===== src/rtl/e203_nice_macc_if.sv =====
// NICE request/response channel bundle.
// master = core side, slave = coprocessor side.
interface e203_nice_macc_if;
  logic        nice_req_valid;
  logic        nice_req_ready;
  logic [31:0] nice_req_instr;
  logic [31:0] nice_req_rs1;
  logic [31:0] nice_req_rs2;
  logic        nice_rsp_valid;
  logic        nice_rsp_ready;
  logic [31:0] nice_rsp_rdat;
  logic        nice_rsp_err;

  modport master (
    output nice_req_valid,
    input  nice_req_ready,
    output nice_req_instr,
    output nice_req_rs1,
    output nice_req_rs2,
    input  nice_rsp_valid,
    output nice_rsp_ready,
    input  nice_rsp_rdat,
    input  nice_rsp_err
  );

  modport slave (
    input  nice_req_valid,
    output nice_req_ready,
    input  nice_req_instr,
    input  nice_req_rs1,
    input  nice_req_rs2,
    output nice_rsp_valid,
    input  nice_rsp_ready,
    output nice_rsp_rdat,
    output nice_rsp_err
  );
endinterface


===== src/rtl/e203_nice_macc_core.sv =====
// NICE coprocessor: 32-bit accumulator with
// shift-add MACC and single-cycle acc ops.
module e203_nice_macc_core #(
  parameter logic [6:0] OPCODE     = 7'b1111011,
  parameter int         MUL_CYCLES = 32
) (
  input  logic               clk,
  input  logic               rst_n,
  e203_nice_macc_if.slave    nice,
  output logic               nice_active
);

  localparam int CW = (MUL_CYCLES > 1) ?
                      $clog2(MUL_CYCLES) : 1;
  localparam logic [CW-1:0] LAST = CW'(MUL_CYCLES - 1);

  typedef enum logic [1:0] {
    S_IDLE,
    S_BUSY,
    S_RSP
  } state_t;

  state_t      r_state;
  state_t      w_state_nxt;
  logic [31:0] r_acc;
  logic [31:0] r_prod;
  logic [31:0] r_mcand;
  logic [31:0] r_mplr;
  logic [CW-1:0] r_cnt;
  logic [31:0] r_rdat;
  logic        r_err;

  logic        w_req_hs;
  logic        w_rsp_hs;
  logic        w_legal;
  logic [6:0]  w_f7;
  logic        w_macc;
  logic        w_clr;
  logic        w_set;
  logic        w_rd;
  logic        w_last;
  logic [31:0] w_prod_nxt;
  logic [31:0] w_acc_macc;
  logic        w_unused_instr;

  assign w_f7    = nice.nice_req_instr[31:25];
  assign w_legal = nice.nice_req_instr[6:0] == OPCODE;
  assign w_macc  = w_legal & (w_f7 == 7'h01);
  assign w_clr   = w_legal & (w_f7 == 7'h02);
  assign w_set   = w_legal & (w_f7 == 7'h03);
  assign w_rd    = w_legal & (w_f7 == 7'h04);
  assign w_unused_instr = ^nice.nice_req_instr[24:7];

  assign w_req_hs = nice.nice_req_valid &
                    (r_state == S_IDLE);
  assign w_rsp_hs = (r_state == S_RSP) &
                    nice.nice_rsp_ready;
  assign w_last   = r_cnt == LAST;

  assign w_prod_nxt = r_prod +
                      (r_mplr[0] ? r_mcand : 32'd0);
  assign w_acc_macc = r_acc + w_prod_nxt;

  assign nice.nice_req_ready = r_state == S_IDLE;
  assign nice.nice_rsp_valid = r_state == S_RSP;
  assign nice.nice_rsp_rdat  = r_rdat;
  assign nice.nice_rsp_err   = r_err;
  assign nice_active         = r_state != S_IDLE;

  // State register
  always_ff @(posedge clk or negedge rst_n) begin
    if (!rst_n) r_state <= S_IDLE;
    else        r_state <= w_state_nxt;
  end

  // Next-state: MACC detours through BUSY
  always_comb begin
    w_state_nxt = r_state;
    unique case (r_state)
      S_IDLE: if (w_req_hs)
        w_state_nxt = w_macc ? S_BUSY : S_RSP;
      S_BUSY: if (w_last)
        w_state_nxt = S_RSP;
      S_RSP: if (w_rsp_hs)
        w_state_nxt = S_IDLE;
      default: w_state_nxt = S_IDLE;
    endcase
  end

  // Accumulator, multiplier and response datapath
  always_ff @(posedge clk or negedge rst_n) begin
    if (!rst_n) begin
      r_acc   <= '0;
      r_prod  <= '0;
      r_mcand <= '0;
      r_mplr  <= '0;
      r_cnt   <= '0;
      r_rdat  <= '0;
      r_err   <= 1'b0;
    end else if (w_req_hs) begin
      r_err <= ~(w_macc | w_clr | w_set | w_rd);
      unique case (1'b1)
        w_macc: begin
          r_prod  <= '0;
          r_mcand <= nice.nice_req_rs1;
          r_mplr  <= nice.nice_req_rs2;
          r_cnt   <= '0;
        end
        w_clr: begin
          r_rdat <= r_acc;
          r_acc  <= '0;
        end
        w_set: begin
          r_rdat <= r_acc;
          r_acc  <= nice.nice_req_rs1;
        end
        w_rd: r_rdat <= r_acc;
        default: r_rdat <= '0;
      endcase
    end else if (r_state == S_BUSY) begin
      r_prod  <= w_prod_nxt;
      r_mcand <= r_mcand << 1;
      r_mplr  <= r_mplr >> 1;
      r_cnt   <= r_cnt + 1'b1;
      if (w_last) begin
        r_acc  <= w_acc_macc;
        r_rdat <= w_acc_macc;
      end
    end
  end

endmodule


===== src/flat_wrapper.sv =====
// flat-port wrapper written by rule: the top's interface ports become plain ports
module e203_nice_macc_core_flat 
#(
  parameter logic [6:0] OPCODE     = 7'b1111011,
  parameter int         MUL_CYCLES = 32
)
  (clk, rst_n, nice_active, nice_nice_req_valid, nice_nice_req_ready, nice_nice_req_instr, nice_nice_req_rs1, nice_nice_req_rs2, nice_nice_rsp_valid, nice_nice_rsp_ready, nice_nice_rsp_rdat, nice_nice_rsp_err);
  e203_nice_macc_if nice_i ();
  input  logic clk;
  input  logic rst_n;
  output logic nice_active;
  input wire logic [$bits(nice_i.nice_req_valid)-1:0] nice_nice_req_valid;
  output wire logic [$bits(nice_i.nice_req_ready)-1:0] nice_nice_req_ready;
  input wire logic [$bits(nice_i.nice_req_instr)-1:0] nice_nice_req_instr;
  input wire logic [$bits(nice_i.nice_req_rs1)-1:0] nice_nice_req_rs1;
  input wire logic [$bits(nice_i.nice_req_rs2)-1:0] nice_nice_req_rs2;
  output wire logic [$bits(nice_i.nice_rsp_valid)-1:0] nice_nice_rsp_valid;
  input wire logic [$bits(nice_i.nice_rsp_ready)-1:0] nice_nice_rsp_ready;
  output wire logic [$bits(nice_i.nice_rsp_rdat)-1:0] nice_nice_rsp_rdat;
  output wire logic [$bits(nice_i.nice_rsp_err)-1:0] nice_nice_rsp_err;
  assign nice_i.nice_req_valid = nice_nice_req_valid;
  assign nice_nice_req_ready = nice_i.nice_req_ready;
  assign nice_i.nice_req_instr = nice_nice_req_instr;
  assign nice_i.nice_req_rs1 = nice_nice_req_rs1;
  assign nice_i.nice_req_rs2 = nice_nice_req_rs2;
  assign nice_nice_rsp_valid = nice_i.nice_rsp_valid;
  assign nice_i.nice_rsp_ready = nice_nice_rsp_ready;
  assign nice_nice_rsp_rdat = nice_i.nice_rsp_rdat;
  assign nice_nice_rsp_err = nice_i.nice_rsp_err;
  e203_nice_macc_core #(.OPCODE(OPCODE), .MUL_CYCLES(MUL_CYCLES)) u_core (.clk(clk), .rst_n(rst_n), .nice(nice_i), .nice_active(nice_active));
endmodule

===== config.mk =====
export PLATFORM = asap7
export DESIGN_NAME = e203_nice_macc_core_flat
export DESIGN_NICKNAME = d
export VERILOG_FILES = /design/src/rtl/e203_nice_macc_if.sv /design/src/rtl/e203_nice_macc_core.sv /design/src/flat_wrapper.sv
export SDC_FILE = /design/constraint.sdc
export NUM_CORES = 1
export LEC_CHECK = 0
export BUFFER_PORTS_ARGS = -buffer_cell BUFx2_ASAP7_75t_R
export CORE_ASPECT_RATIO = 1.4
export CORE_MARGIN = 1.5
export CORE_UTILIZATION = 62
export CORNER = TC
export DETAILED_ROUTE_END_ITERATION = 6
export PLACE_DENSITY = 0.84
export SETUP_SLACK_MARGIN = 5.0
export SLEW_MARGIN = 20
export SYNTH_ARGS = -nofsm -noshare
export SYNTH_HDL_FRONTEND = slang
export SYNTH_SLANG_ARGS = --single-unit

===== constraint.sdc =====
# times in ps, capacitances in fF
create_clock -name clk -period 2400 [get_ports clk]
set_clock_uncertainty 20 [all_clocks]
set_input_delay 240 -clock clk [delete_from_list [all_inputs] [get_ports clk]]
set_output_delay 240 -clock clk [all_outputs]
set_load 1 [all_outputs]

==> results of run 1 <==
## area by class of cell
cell class,count,area [um2],share of cell area [%]
inverters,153,6.71,2.63
multi-input cells,1347,152,59.7
tie cells,168,7.35,2.88
repair buffers,135,11.3,4.43
clock buffers,18,5.51,2.16
well taps,168,4.90,1.92
flip-flops and latches,168,63.7,24.9
clock inverters,14,3.35,1.31
## worst max-delay path, cell delays in order (launching register included)
cell,delay [ps]
DFFASRHQNx1,54
BUFx3,76
OR2x2,57
FAx1,26
INVx1,26
AO21x1,24
AO221x1,52
AO21x1,88
AO211x2,66
AO21x1,57
AOI21x1,23
OR4x1,55
OR4x1,55
OR4x1,46
OR3x1,31
AND5x1,24
OR3x1,39
AOI22x1,19
## cells in the final DEF, fill, tap and decap left out, types with 6 or more instances in the layout
cell type and n:
OR2x2 53, AOI22x1 24, AO32x1 18, OR5x1 17, OA31x2 8, BUFx16f 19
AND5x1 6, XOR2x2 29, OR4x1 51, XNOR2x2 89, AOI21x1 88, AO211x2 8
NAND2x1 99, NOR3x1 13, AND3x1 49, OR3x1 88, BUFx2 116, BUFx3 12
AO221x1 19, DFFASRHQNx1 168, AND4x1 39, OA33x2 9, AO21x1 131, OA21x2 92
OAI22x1 7, MAJx2 23, TIEHIx1 168, AO222x2 32, NAND3x1 13, OAI21x1 66
OA22x2 9, AO31x2 7, AOI211x1 18, NOR2x1 71, AND2x2 91, OA211x2 64
INVx1 152
## routing by layer
layer	part of all wire, %	GRT usage [%]
M2	29	27.8
M3	54	30.0
M4	12	2.65
M5	4.9	4.65
M6	0.069	0.0122
M7	0.48	0.512
## power groups by stage
stage / registers [mW] / clock network (mW) / logic (mW)
finish: 0.0623 / 0.0976 / 0.0260
global route: 0.0623 / 0.100 / 0.0275
CTS: 0.0623 / 0.0975 / 0.0253
detailed placement: 0.0637 / 0 / 0.0251
global placement: 0.0636 / 0 / 0.0248
floorplan: 0.0630 / 0 / 0.0161
## flip-flops by register name, indices dropped and copies added, names as in the netlist
register / flops
u_core.nice.nice_rsp_err: 1
u_core.nice.nice_rsp_rdat: 32
u_core.r_acc: 32
u_core.r_cnt: 5
u_core.r_mcand: 32
u_core.r_mplr: 32
u_core.r_prod: 32
u_core.r_state: 2
## worst max-delay path by stage
stage / from / endpoint / slack [ps]
2_1_floorplan: u_core.r_mplr[0] / u_core.r_acc[31] / 1512
3_5_place_dp: u_core.r_mplr[0] / u_core.nice.nice_rsp_rdat[30] / 1520
5_1_grt: u_core.r_mplr[0] / u_core.r_acc[30] / 1476
6_report: u_core.r_mplr[0] / u_core.r_acc[30] / 1493
3_3_place_gp: u_core.r_mplr[0] / u_core.nice.nice_rsp_rdat[30] / 1531
4_1_cts: u_core.r_mplr[0] / u_core.r_acc[30] / 1509
## logic make-up (layout without fill, tap and decap cells)
group / after synthesis / after routing / synth area share (%)
AOI/OAI and AO/OA: 607 / 607 / 31.5
xor gates and xnor gates: 122 / 122 / 8.41
and+or+nand+nor: 591 / 591 / 23.8
adders and majority gates: 27 / 27 / 1.64
DFF: 168 / 168 / 27.3
other: 1 / 168 / 0.0187
buffers and inverters: 281 / 320 / 7.32
## stage by stage
step / worst slack (ps) / util, % / power, mW / cells / hold WS (ps)
2_1_floorplan: 1512 / - / 0.0791 / 1964 / 35.1
3_3_place_gp: 1531 / 66.0 / 0.0885 / 2133 / 36.3
3_5_place_dp: 1520 / 66.0 / 0.0888 / 2135 / 36.9
4_1_cts: 1509 / 68.4 / 0.185 / 2167 / 36.5
5_1_grt: 1476 / 68.8 / 0.190 / 2171 / 37.8
6_report: 1493 / 68.8 / 0.186 / 2171 / 36.1
==> metrics.cfg, run 1 <==
[outcome]
status = completed

[timing]
period_needed_ps = 907
max_slew.worst_pin.slew_ps = 257
relSlewSlack_pct = 19.8
fmax_ghz = 1.10
drv_slew = 0
setup_viol = 0
rsz0062_at_grt = false
hold_viol_final = 0
fin_crit_sh_pct = 37.8
setup_tns_ps = 0

[setup_path]
end_kind = flip-flop
timing.rr.end = u_core.r_acc[30]
start_kind = flip-flop
r2r_start = u_core.r_mplr[0]
r2r_cells = 17
crit_type = flip-flop to flip-flop
r2r_slack_ps = 1493
arrival_ps = 944
crit_required_ps = 2437
cp_max_fo = 68

[clock_tree]
cts_inserted_buffers = 17
clockBufferDepth = 2
cts.sinks = 168
clk_latency_ps = 86
htree_num_levels = 4
postCtsSetupBuffers = 0
clk_pin_slew_worst_paths_ps = 15
cts_resized = 0
root_buffer = BUFx8
cts_tree = done
hold_buffers = 0

[logic_synthesis]
synth_commonest_cells = 168 x DFFASRHQNx1, 152 x INVx1, 131 x AO21x1
ys_seq_area_share_pct = 27.3
synth_area_leader_cell = DFFASRHQNx1
synthTopCellsByArea = DFFASRHQNx1 27%, XNOR2x2 6.1%, AO21x1 4.9%, AOI21x1 4.4%, OA21x2 4.0%
synth_warnings = 1
syn_avg_cell_area_um2 = 0.130
netlist_instances = 1797
syn_area_um2 = 233
ys_types = 47
synth_top_area_share_pct = 27.3
ys_async_sr_fraction_pct = 100
synth_ff_type = DFFASRHQNx1
synth.most_common_cell = DFFASRHQNx1
ys_ff_latch = 168

[floorplanning]
die_area_um2 = 503
initial_core_util_pct = 62.9
ioPinCount = 136
rows = 84
core_area_um2 = 371
die_h_um = 26.0
die_w_um = 19.4

[finish]
nets = 2094
fin_area_um2 = 255
nFillCells = 1900
diodes = 0
synthToLayoutAreaGrowth_pct = 9.44
drive_above_1_share_pct = 34.1

[drt]
final_antenna_net_count = 0
wl_m4_um = 698
wl_m2_um = 1670
first_pass_iters = 6
post-route-drc-count = 0
wl_m3_um = 3120
drtIter0Drc = 687
drt-vias-per-instance = 8.63
vias = 18725
finalWirelength_um = 5800
wire_per_inst_um = 2.67

[min_path]
min_to = u_core.r_mplr[20]
whs_path_depth = 1
holdCritPathClass = flip-flop to flip-flop
hp-start = u_core.r_mplr[20]

[placement]
hpwl_um = 4350
placed_cell_area_um2 = 245
gp_congestion = 0.623
port_buffers = 117

[pwr]
switching_share_pct = 32.7
p_seq_share_pct = 33.5
peakVddDrop_uv = 970
powerDensity_nw_per_um2 = 728
p_leak_nw = 255
p_clk_share_pct = 52.5
internal-power_uw = 125
comb_power_share_pct = 14.0
p_switching_uw = 60.8

[flow_run]
cap_viol_max_count = 0

[global_route]
grt_pass1_wl_um = 8910
track_usage_pct = 13.5
gr-total-overflow = 0
grt_pass1_vias = 16844
grt_max_degree = 104

(Power assumes the default switching activity.)
==> run 2: changes to the inputs <==
--- a/config.mk
+++ b/config.mk
@@ -5,6 +5,7 @@
 export SDC_FILE = /design/constraint.sdc
 export NUM_CORES = 1
 export LEC_CHECK = 0
+export ABC_AREA = 1
 export BUFFER_PORTS_ARGS = -buffer_cell BUFx2_ASAP7_75t_R
 export CORE_ASPECT_RATIO = 1.4
 export CORE_MARGIN = 1.5
==> constraint.sdc (replaced) <==
# times in ps, capacitances in fF
create_clock -name clk -period 900 [get_ports clk]
set_clock_uncertainty 20 [all_clocks]
set_input_delay 90 -clock clk [delete_from_list [all_inputs] [get_ports clk]]
set_output_delay 90 -clock clk [all_outputs]
set_load 1 [all_outputs]
==> metrics.cfg, run 2 <==
[outcome]
status = completed  ; unchanged

[finish]
diodes = 0  ; unchanged
synthToLayoutAreaGrowth_pct = 10.7  ; was 9.44%
fin_area_um2 = 250  ; was 255 um2
regArea_um2 = 63.7  ; unchanged
multiInputGateArea_um2 = 143  ; was 152 um2
final_common_cell = INVx1
nFillCells = 1916  ; was 1900
nets = 2242  ; was 2094
drive_above_1_share_pct = 19.6  ; was 34.1%
layout_common_cells = 309 x INVx1, 252 x NOR2x1, 169 x NAND2x1, 168 x DFFASRHQNx1, 168 x TIEHIx1  ; was 168 x DFFASRHQNx1, 168 x TIEHIx1, 152 x INVx1, 131 x AO21x1, 116 x BUFx2

[setup_path]
crit_required_ps = 936  ; was 2437 ps
arrival_ps = 704  ; was 944 ps
cp_max_fo = 16  ; was 68
cp-startpoint = u_core.r_mplr[0]  ; unchanged
crit_type = flip-flop to flip-flop  ; unchanged
r2r_start = u_core.r_mplr[0]  ; unchanged
start_kind = flip-flop  ; unchanged
end_kind = flip-flop  ; unchanged

[logic_synthesis]
ys_seq_area_share_pct = 28.1  ; was 27.3%
synth_ff_type = DFFASRHQNx1  ; unchanged
synth_warnings = 1  ; unchanged
synth_commonest_cells = 310 x INVx1, 252 x NOR2x1, 169 x NAND2x1  ; was 168 x DFFASRHQNx1, 152 x INVx1, 131 x AO21x1
synthTopCellsByArea = DFFASRHQNx1 28%, NOR2x1 9.7%, AOI21x1 8.6%, OAI21x1 7.3%, NAND2x1 6.5%  ; was DFFASRHQNx1 27%, XNOR2x2 6.1%, AO21x1 4.9%, AOI21x1 4.4%, OA21x2 4.0%
syn_avg_cell_area_um2 = 0.120  ; was 0.130 um2
synth_area_leader_cell = DFFASRHQNx1  ; unchanged
ys_async_sr_fraction_pct = 100  ; unchanged
ys_ff_latch = 168  ; unchanged
synth.most_common_cell = INVx1  ; was DFFASRHQNx1
syn_area_um2 = 226  ; was 233 um2
netlist_instances = 1888  ; was 1797
ys_types = 36  ; was 47
synth_top_area_share_pct = 28.1  ; was 27.3%

[global_route]
grt_max_degree = 90  ; was 104
grt_pass1_wl_um = 8170  ; was 8910 um
gr-total-overflow = 0  ; unchanged
track_usage_pct = 13.0  ; was 13.5%
grt_pass1_vias = 15986  ; was 16.8k

[placement]
port_buffers = 117  ; unchanged
hpwl_um = 4120  ; was 4350 um
dp_slack_ps = 238  ; was 1520 ps
gp_congestion = 0.603  ; was 0.623
placed_cell_area_um2 = 243  ; was 245 um2

[clock_tree]
clk_pin_slew_worst_paths_ps = 14  ; was 15 ps
htree_num_levels = 4  ; unchanged
cts_tree = done  ; unchanged
cts_inserted_buffers = 17  ; unchanged
clockBufferDepth = 2  ; unchanged
cts.sinks = 168  ; unchanged
clk_latency_ps = 81  ; was 86 ps
postCtsSetupBuffers = 0  ; unchanged
hold_buffers = 0  ; unchanged
cts_resized = 0  ; unchanged
root_buffer = BUFx8  ; unchanged

[timing]
fin_crit_sh_pct = 74.2  ; was 37.8%
setup_viol = 0  ; unchanged
setup_tns_ps = 0  ; unchanged
drv_slew = 0  ; unchanged
rsz0062_at_grt = false  ; unchanged
fmax_ghz = 1.50  ; was 1.10 GHz
max_slew.worst_pin.slew_ps = 222  ; was 257 ps
hold_viol_final = 0  ; unchanged
relSlewSlack_pct = 30.6  ; was 19.8%
layout_setup_ws_ps = 232  ; was 1493 ps
whs_ps = 10.1  ; was 36.1 ps
period_needed_ps = 668  ; was 907 ps

[floorplanning]
core_area_um2 = 361  ; was 371 um2
initial_core_util_pct = 62.7  ; was 62.9%
die_h_um = 25.6  ; was 26.0 um
rows = 83  ; was 84
ioPinCount = 136  ; unchanged
die_w_um = 19.1  ; was 19.4 um
die_area_um2 = 490  ; was 503 um2

[drt]
final_antenna_net_count = 0  ; unchanged
post-route-drc-count = 0  ; unchanged
drtIter0Drc = 352  ; was 687
first_pass_iters = 4  ; was 6
drt-vias-per-instance = 7.44  ; was 8.63
wire_per_inst_um = 2.28  ; was 2.67 um
vias = 17228  ; was 18.7k
finalWirelength_um = 5280  ; was 5800 um

[pwr]
p_leak_nw = 199  ; was 255 nW
power_uw = 806  ; was 186 uW
peakVddDrop_uv = 2460  ; was 970 uV
powerDensity_nw_per_um2 = 3220  ; was 728 nW/um2

[flow_run]
cap_viol_max_count = 0  ; unchanged

[min_path]
holdCritPathClass = input port to flip-flop  ; was flip-flop to flip-flop
hp-start = nice_nice_req_rs2[31]  ; was u_core.r_mplr[20]

==> run 2: critical path, stage by stage, from the launching register on <==
cell	delay, ps
DFFASRHQNx1	71
BUFx3	56
NOR2x2	37
XOR2x2	47
NOR2x1	28
NAND2x1	30
AOI21x1	19
NOR2x1	29
NAND2x1	19
AOI21x1	25
NOR2x1	24
INVx1	28
NOR2x1	25
NOR2x1	16
AOI21x1	20
AO21x1	40
NAND2x1	22
AND3x1	29
OAI21x1	18
AOI21x1	19
==> run 2: power breakdown <==
group | switching, mW | leakage, nW | internal [mW] | total [mW]
combinational | 0.196 | 160 | 0.114 | 0.310
sequential | 0.0369 | 28.5 | 0.213 | 0.249
clock | 0.105 | 10.4 | 0.142 | 0.247
==> run 2: area by class of cell <==
cell class	count	area share, %
Tap cell	166	1.93
Inverter	324	5.75
Multi-Input combinational cell	1328	56.9
Sequential cell	168	25.4
Clock inverter	11	0.611
Clock buffer	21	2.32
Timing Repair Buffer	131	4.10
Tie cell	168	2.93
==> run 2: path summary, 6_finish.rpt <==
check / depth (start not counted) / to / slack (ps)
max: 19 / u_core.r_acc[24] / 232
min: 2 / u_core.r_mplr[31] / 10
max reg2reg: 19 / u_core.r_acc[24] / 232
min reg2reg: 1 / u_core.nice.nice_rsp_rdat[3] / 37
max in group asynchronous: 3 / u_core.r_prod[17] / 627
min in group asynchronous: 1 / u_core.nice.nice_rsp_rdat[11] / 10
==> run 2: logic make-up (layout without fill, tap and decap cells) <==
logic type      count (synthesis)  after routing  synth area share (%)
compound gates                641            641                  31.2
xor+xnor                       69             69                  4.89
fa+ha+maj                       5              5                 0.419
buf+inv                       391            487                  8.81
flops                         168            168                  28.1
other cells                     1            168                0.0193
simple gates                  613            613                  26.5
==> run 2: stage by stage <==
| step | utilization, % | instances |
|---|---|---|
| detailed placement | 67.3 | 2284 |
| global placement | 67.3 | 2284 |
| CTS | 69.3 | 2316 |
| floorplan | - | 2055 |
| global route | 69.5 | 2317 |
| finish | 69.5 | 2317 |
==> run 2: per-layer routing <==
layer / share of wire (%) / wire length [um] / GRT usage [%] / vias up
M1: - / - / - / 6522
M7: 0 / 0 / 0 / -
M4: 12 / 622 / 3.27 / 146
M2: 29 / 1540 / 25.4 / 9360
M5: 4.1 / 218 / 4.16 / 0
M6: 0 / 0 / 0 / 0
M3: 55 / 2900 / 30.1 / 1200
==> run 3: changes to the inputs <==
--- a/config.mk
+++ b/config.mk
@@ -9,10 +9,10 @@
 export BUFFER_PORTS_ARGS = -buffer_cell BUFx2_ASAP7_75t_R
 export CORE_ASPECT_RATIO = 1.4
 export CORE_MARGIN = 1.5
-export CORE_UTILIZATION = 62
+export CORE_UTILIZATION = 56
 export CORNER = TC
 export DETAILED_ROUTE_END_ITERATION = 6
-export PLACE_DENSITY = 0.84
+export PLACE_DENSITY = 0.8
 export SETUP_SLACK_MARGIN = 5.0
 export SLEW_MARGIN = 20
 export SYNTH_ARGS = -nofsm -noshare
==> constraint.sdc (replaced) <==
# times in ps, capacitances in fF
create_clock -name clk -period 550 [get_ports clk]
set_clock_uncertainty 20 [all_clocks]
set_input_delay 55 -clock clk [delete_from_list [all_inputs] [get_ports clk]]
set_output_delay 55 -clock clk [all_outputs]
set_load 1 [all_outputs]
==> metrics.cfg, run 3 (synthesis results as in run 2) <==
[floorplanning]
die_h_um = 26.8  ; was 25.6 um
ioPinCount = 136  ; unchanged
core_area_um2 = 398  ; was 361 um2
rows = 87  ; was 83
initial_core_util_pct = 56.8  ; was 62.7%
die_area_um2 = 535  ; was 490 um2
die_w_um = 20.0  ; was 19.1 um

[placement]
port_buffers = 117  ; unchanged
placed_cell_area_um2 = 268  ; was 243 um2
hpwl_um = 4870  ; was 4120 um
gp_congestion = 0.642  ; was 0.603

[global_route]
grt_busiest_layer = M3  ; unchanged
gr-total-overflow = 0  ; unchanged
grt_max_degree = 73  ; was 90
grt.m2_usage_pct = 24.9  ; was 25.4%
use_m4_pct = 2.76  ; was 3.27%
track_usage_pct = 13.9  ; was 13.0%
grt_pass1_wl_um = 9450  ; was 8170 um
use_m3_pct = 33.8  ; was 30.1%
grt_pass1_vias = 18444  ; was 16.0k

[clock_tree]
clk_pin_slew_worst_paths_ps = 14  ; about the same
clk_latency_ps = 85  ; was 81 ps
cts.sinks = 168  ; unchanged
root_buffer = BUFx8  ; unchanged
htree_num_levels = 4  ; unchanged
cts_inserted_buffers = 17  ; unchanged
clockBufferDepth = 2  ; unchanged
cts_tree = done  ; unchanged

[finish]
multiInputGateArea_um2 = 145  ; was 143 um2
fin_area_um2 = 287  ; was 250 um2
utilization_pct = 72.2  ; was 69.5%
nFillCells = 1863  ; was 1916
final_common_cell = BUFx3  ; was INVx1
diodes = 0  ; unchanged
nets = 2633  ; was 2242
regArea_um2 = 63.7  ; unchanged
layout_common_cells = 315 x BUFx3, 300 x INVx1, 228 x NOR2x1, 187 x BUFx2  ; was 309 x INVx1, 252 x NOR2x1, 169 x NAND2x1, 168 x DFFASRHQNx1, 168 x TIEHIx1
drive_above_1_share_pct = 34.5  ; was 19.6%
synthToLayoutAreaGrowth_pct = 27.0  ; was 10.7%

[drt]
finalWirelength_um = 6180  ; was 5280 um
drtIter0Drc = 301  ; was 352
drt-vias-per-instance = 7.09  ; was 7.44
final_antenna_net_count = 0  ; unchanged
post-route-drc-count = 0  ; unchanged
vias = 19256  ; was 17.2k
wire_per_inst_um = 2.28  ; about the same
first_pass_iters = 4  ; unchanged

[timing]
whs_ps = 3.27  ; was 10.1 ps
fin_crit_sh_pct = 107  ; was 74.2%
setup_viol = 40  ; was 0
max_slew.worst_pin.slew_ps = 252  ; was 222 ps
rsz0062_at_grt = true  ; was false
layout_setup_ws_ps = -39.6  ; was 232 ps
drv_slew = 0  ; unchanged
relSlewSlack_pct = 21.3  ; was 30.6%
fmax_ghz = 1.70  ; was 1.50 GHz
hold_viol_final = 0  ; unchanged
period_needed_ps = 590  ; was 668 ps
setup_tns_ps = -1209  ; was 0 ps

[outcome]
violations = setup timing
status = finished, violations left  ; was completed

[pwr]
powerDensity_nw_per_um2 = 5070  ; was 3220 nW/um2
peakVddDrop_uv = 3470  ; was 2460 uV
p_leak_nw = 270  ; was 199 nW

[setup_path]
cp_max_fo = 6  ; was 16
crit_buf_inv = 5  ; was 2
crit_required_ps = 589  ; was 936 ps
cp_cell_sequence = BUFx6f, BUFx4f, NOR2x2, XOR2x2, NOR2x2, AO21x2, AOI21x1, AOI21x1, BUFx3, NOR3x1, OAI21x1, NAND2x2, AND2x2, NAND2x2, NOR2x2, INVx1, NOR2x1, INVx2, AOI21x1, OAI21x1, AOI21x1  ; was BUFx3, NOR2x2, XOR2x2, NOR2x1, NAND2x1, AOI21x1, NOR2x1, NAND2x1, AOI21x1, NOR2x1, INVx1, NOR2x1, NOR2x1, AOI21x1, AO21x1, NAND2x1, AND3x1, OAI21x1, AOI21x1
critical_path.top_delay_family = compound AO/OA/AOI/OAI gates  ; was simple AND/OR/NAND/NOR gates
end_kind = flip-flop  ; unchanged
arrival_ps = 629  ; was 704 ps
cpMostUsedCell = AOI21x1  ; was NOR2x1
start_kind = flip-flop  ; unchanged
crit_type = flip-flop to flip-flop  ; unchanged
critPathMaxStageDelay_ps = 63  ; was 71 ps
crit_slowest_cell = DFFASRHQNx1  ; unchanged

[min_path]
holdCritPathClass = input port to flip-flop  ; unchanged

[flow_run]
cap_viol_max_count = 0  ; unchanged

## run 3: cell count changes in the layout (fill, tap and decap cells not counted), moves of 9 or more
cell / change
INVx2: +9
INVx1: -9
NAND2x2: +16
BUFx2: +69
AO21x1: -14
NOR2x2: +24
BUFx3: +304
AO21x2: +14
NAND2x1: -16
NOR2x1: -24
BUFx6f: +15
## run 3: final cells by class
cell class | count | share of cell area [%]
inverter | 324 | 5.06
clock buffer | 23 | 2.17
sequential | 168 | 22.2
multi-input combinational | 1328 | 50.6
timing repair buffer | 522 | 15.4
clock inverter | 8 | 0.259
tie | 168 | 2.56
tap | 174 | 1.77
## run 3: stage by stage
stage	instances	total power [mW]	setup WS, ps
after detailed placement	2576	1.01	-59.1
after global placement	2576	1.00	-57.2
final	2715	1.46	-39.6
after global routing	2715	1.50	-57.3
after CTS	2689	1.44	-33.5
after floorplan	2055	0.823	-56.4
## run 3: repair_timing
action	4_1_cts	5_1_grt
cloned	1	0
resized for setup	46	24
hold buffers	64	5
setup endpoints to repair	46	46
pin swaps	77	70
hold endpoints to repair	126	6
setup buffers	17	20
## run 3: final timing paths
path                                         startpoint                            to  slack [ps]  cells past startpoint
max in group asynchronous                         rst_n              u_core.r_mplr[8]         326                      5
min in group asynchronous                         rst_n             u_core.r_prod[23]           7                      4
min                               nice_nice_req_rs1[18]            u_core.r_mcand[18]           3                      3
min reg2reg                u_core.nice.nice_rsp_rdat[2]  u_core.nice.nice_rsp_rdat[2]          37                      1
max reg2reg                            u_core.r_mplr[0]              u_core.r_acc[28]         -40                     21
max                                    u_core.r_mplr[0]              u_core.r_acc[28]         -40                     21
## run 3: layer usage
layer  part of all wire [%]  wire length (um)  up-vias
M1                        -                 -     7301
M2                       27              1680    10460
M3                       57              3540     1324
M4                       10               637      171
M5                      5.3               330        0
M6                        0                 0        0
M7                        0                 0        -
## run 3: worst min-delay path, cell delays in order
cell,delay [ps]
BUFx2,20
AO32x1,26
AO21x1,18
## run 3: report_power, final
group / switching, mW / internal [mW]
Clock: 0.164 / 0.245
Combinational: 0.364 / 0.272
Sequential: 0.0641 / 0.348
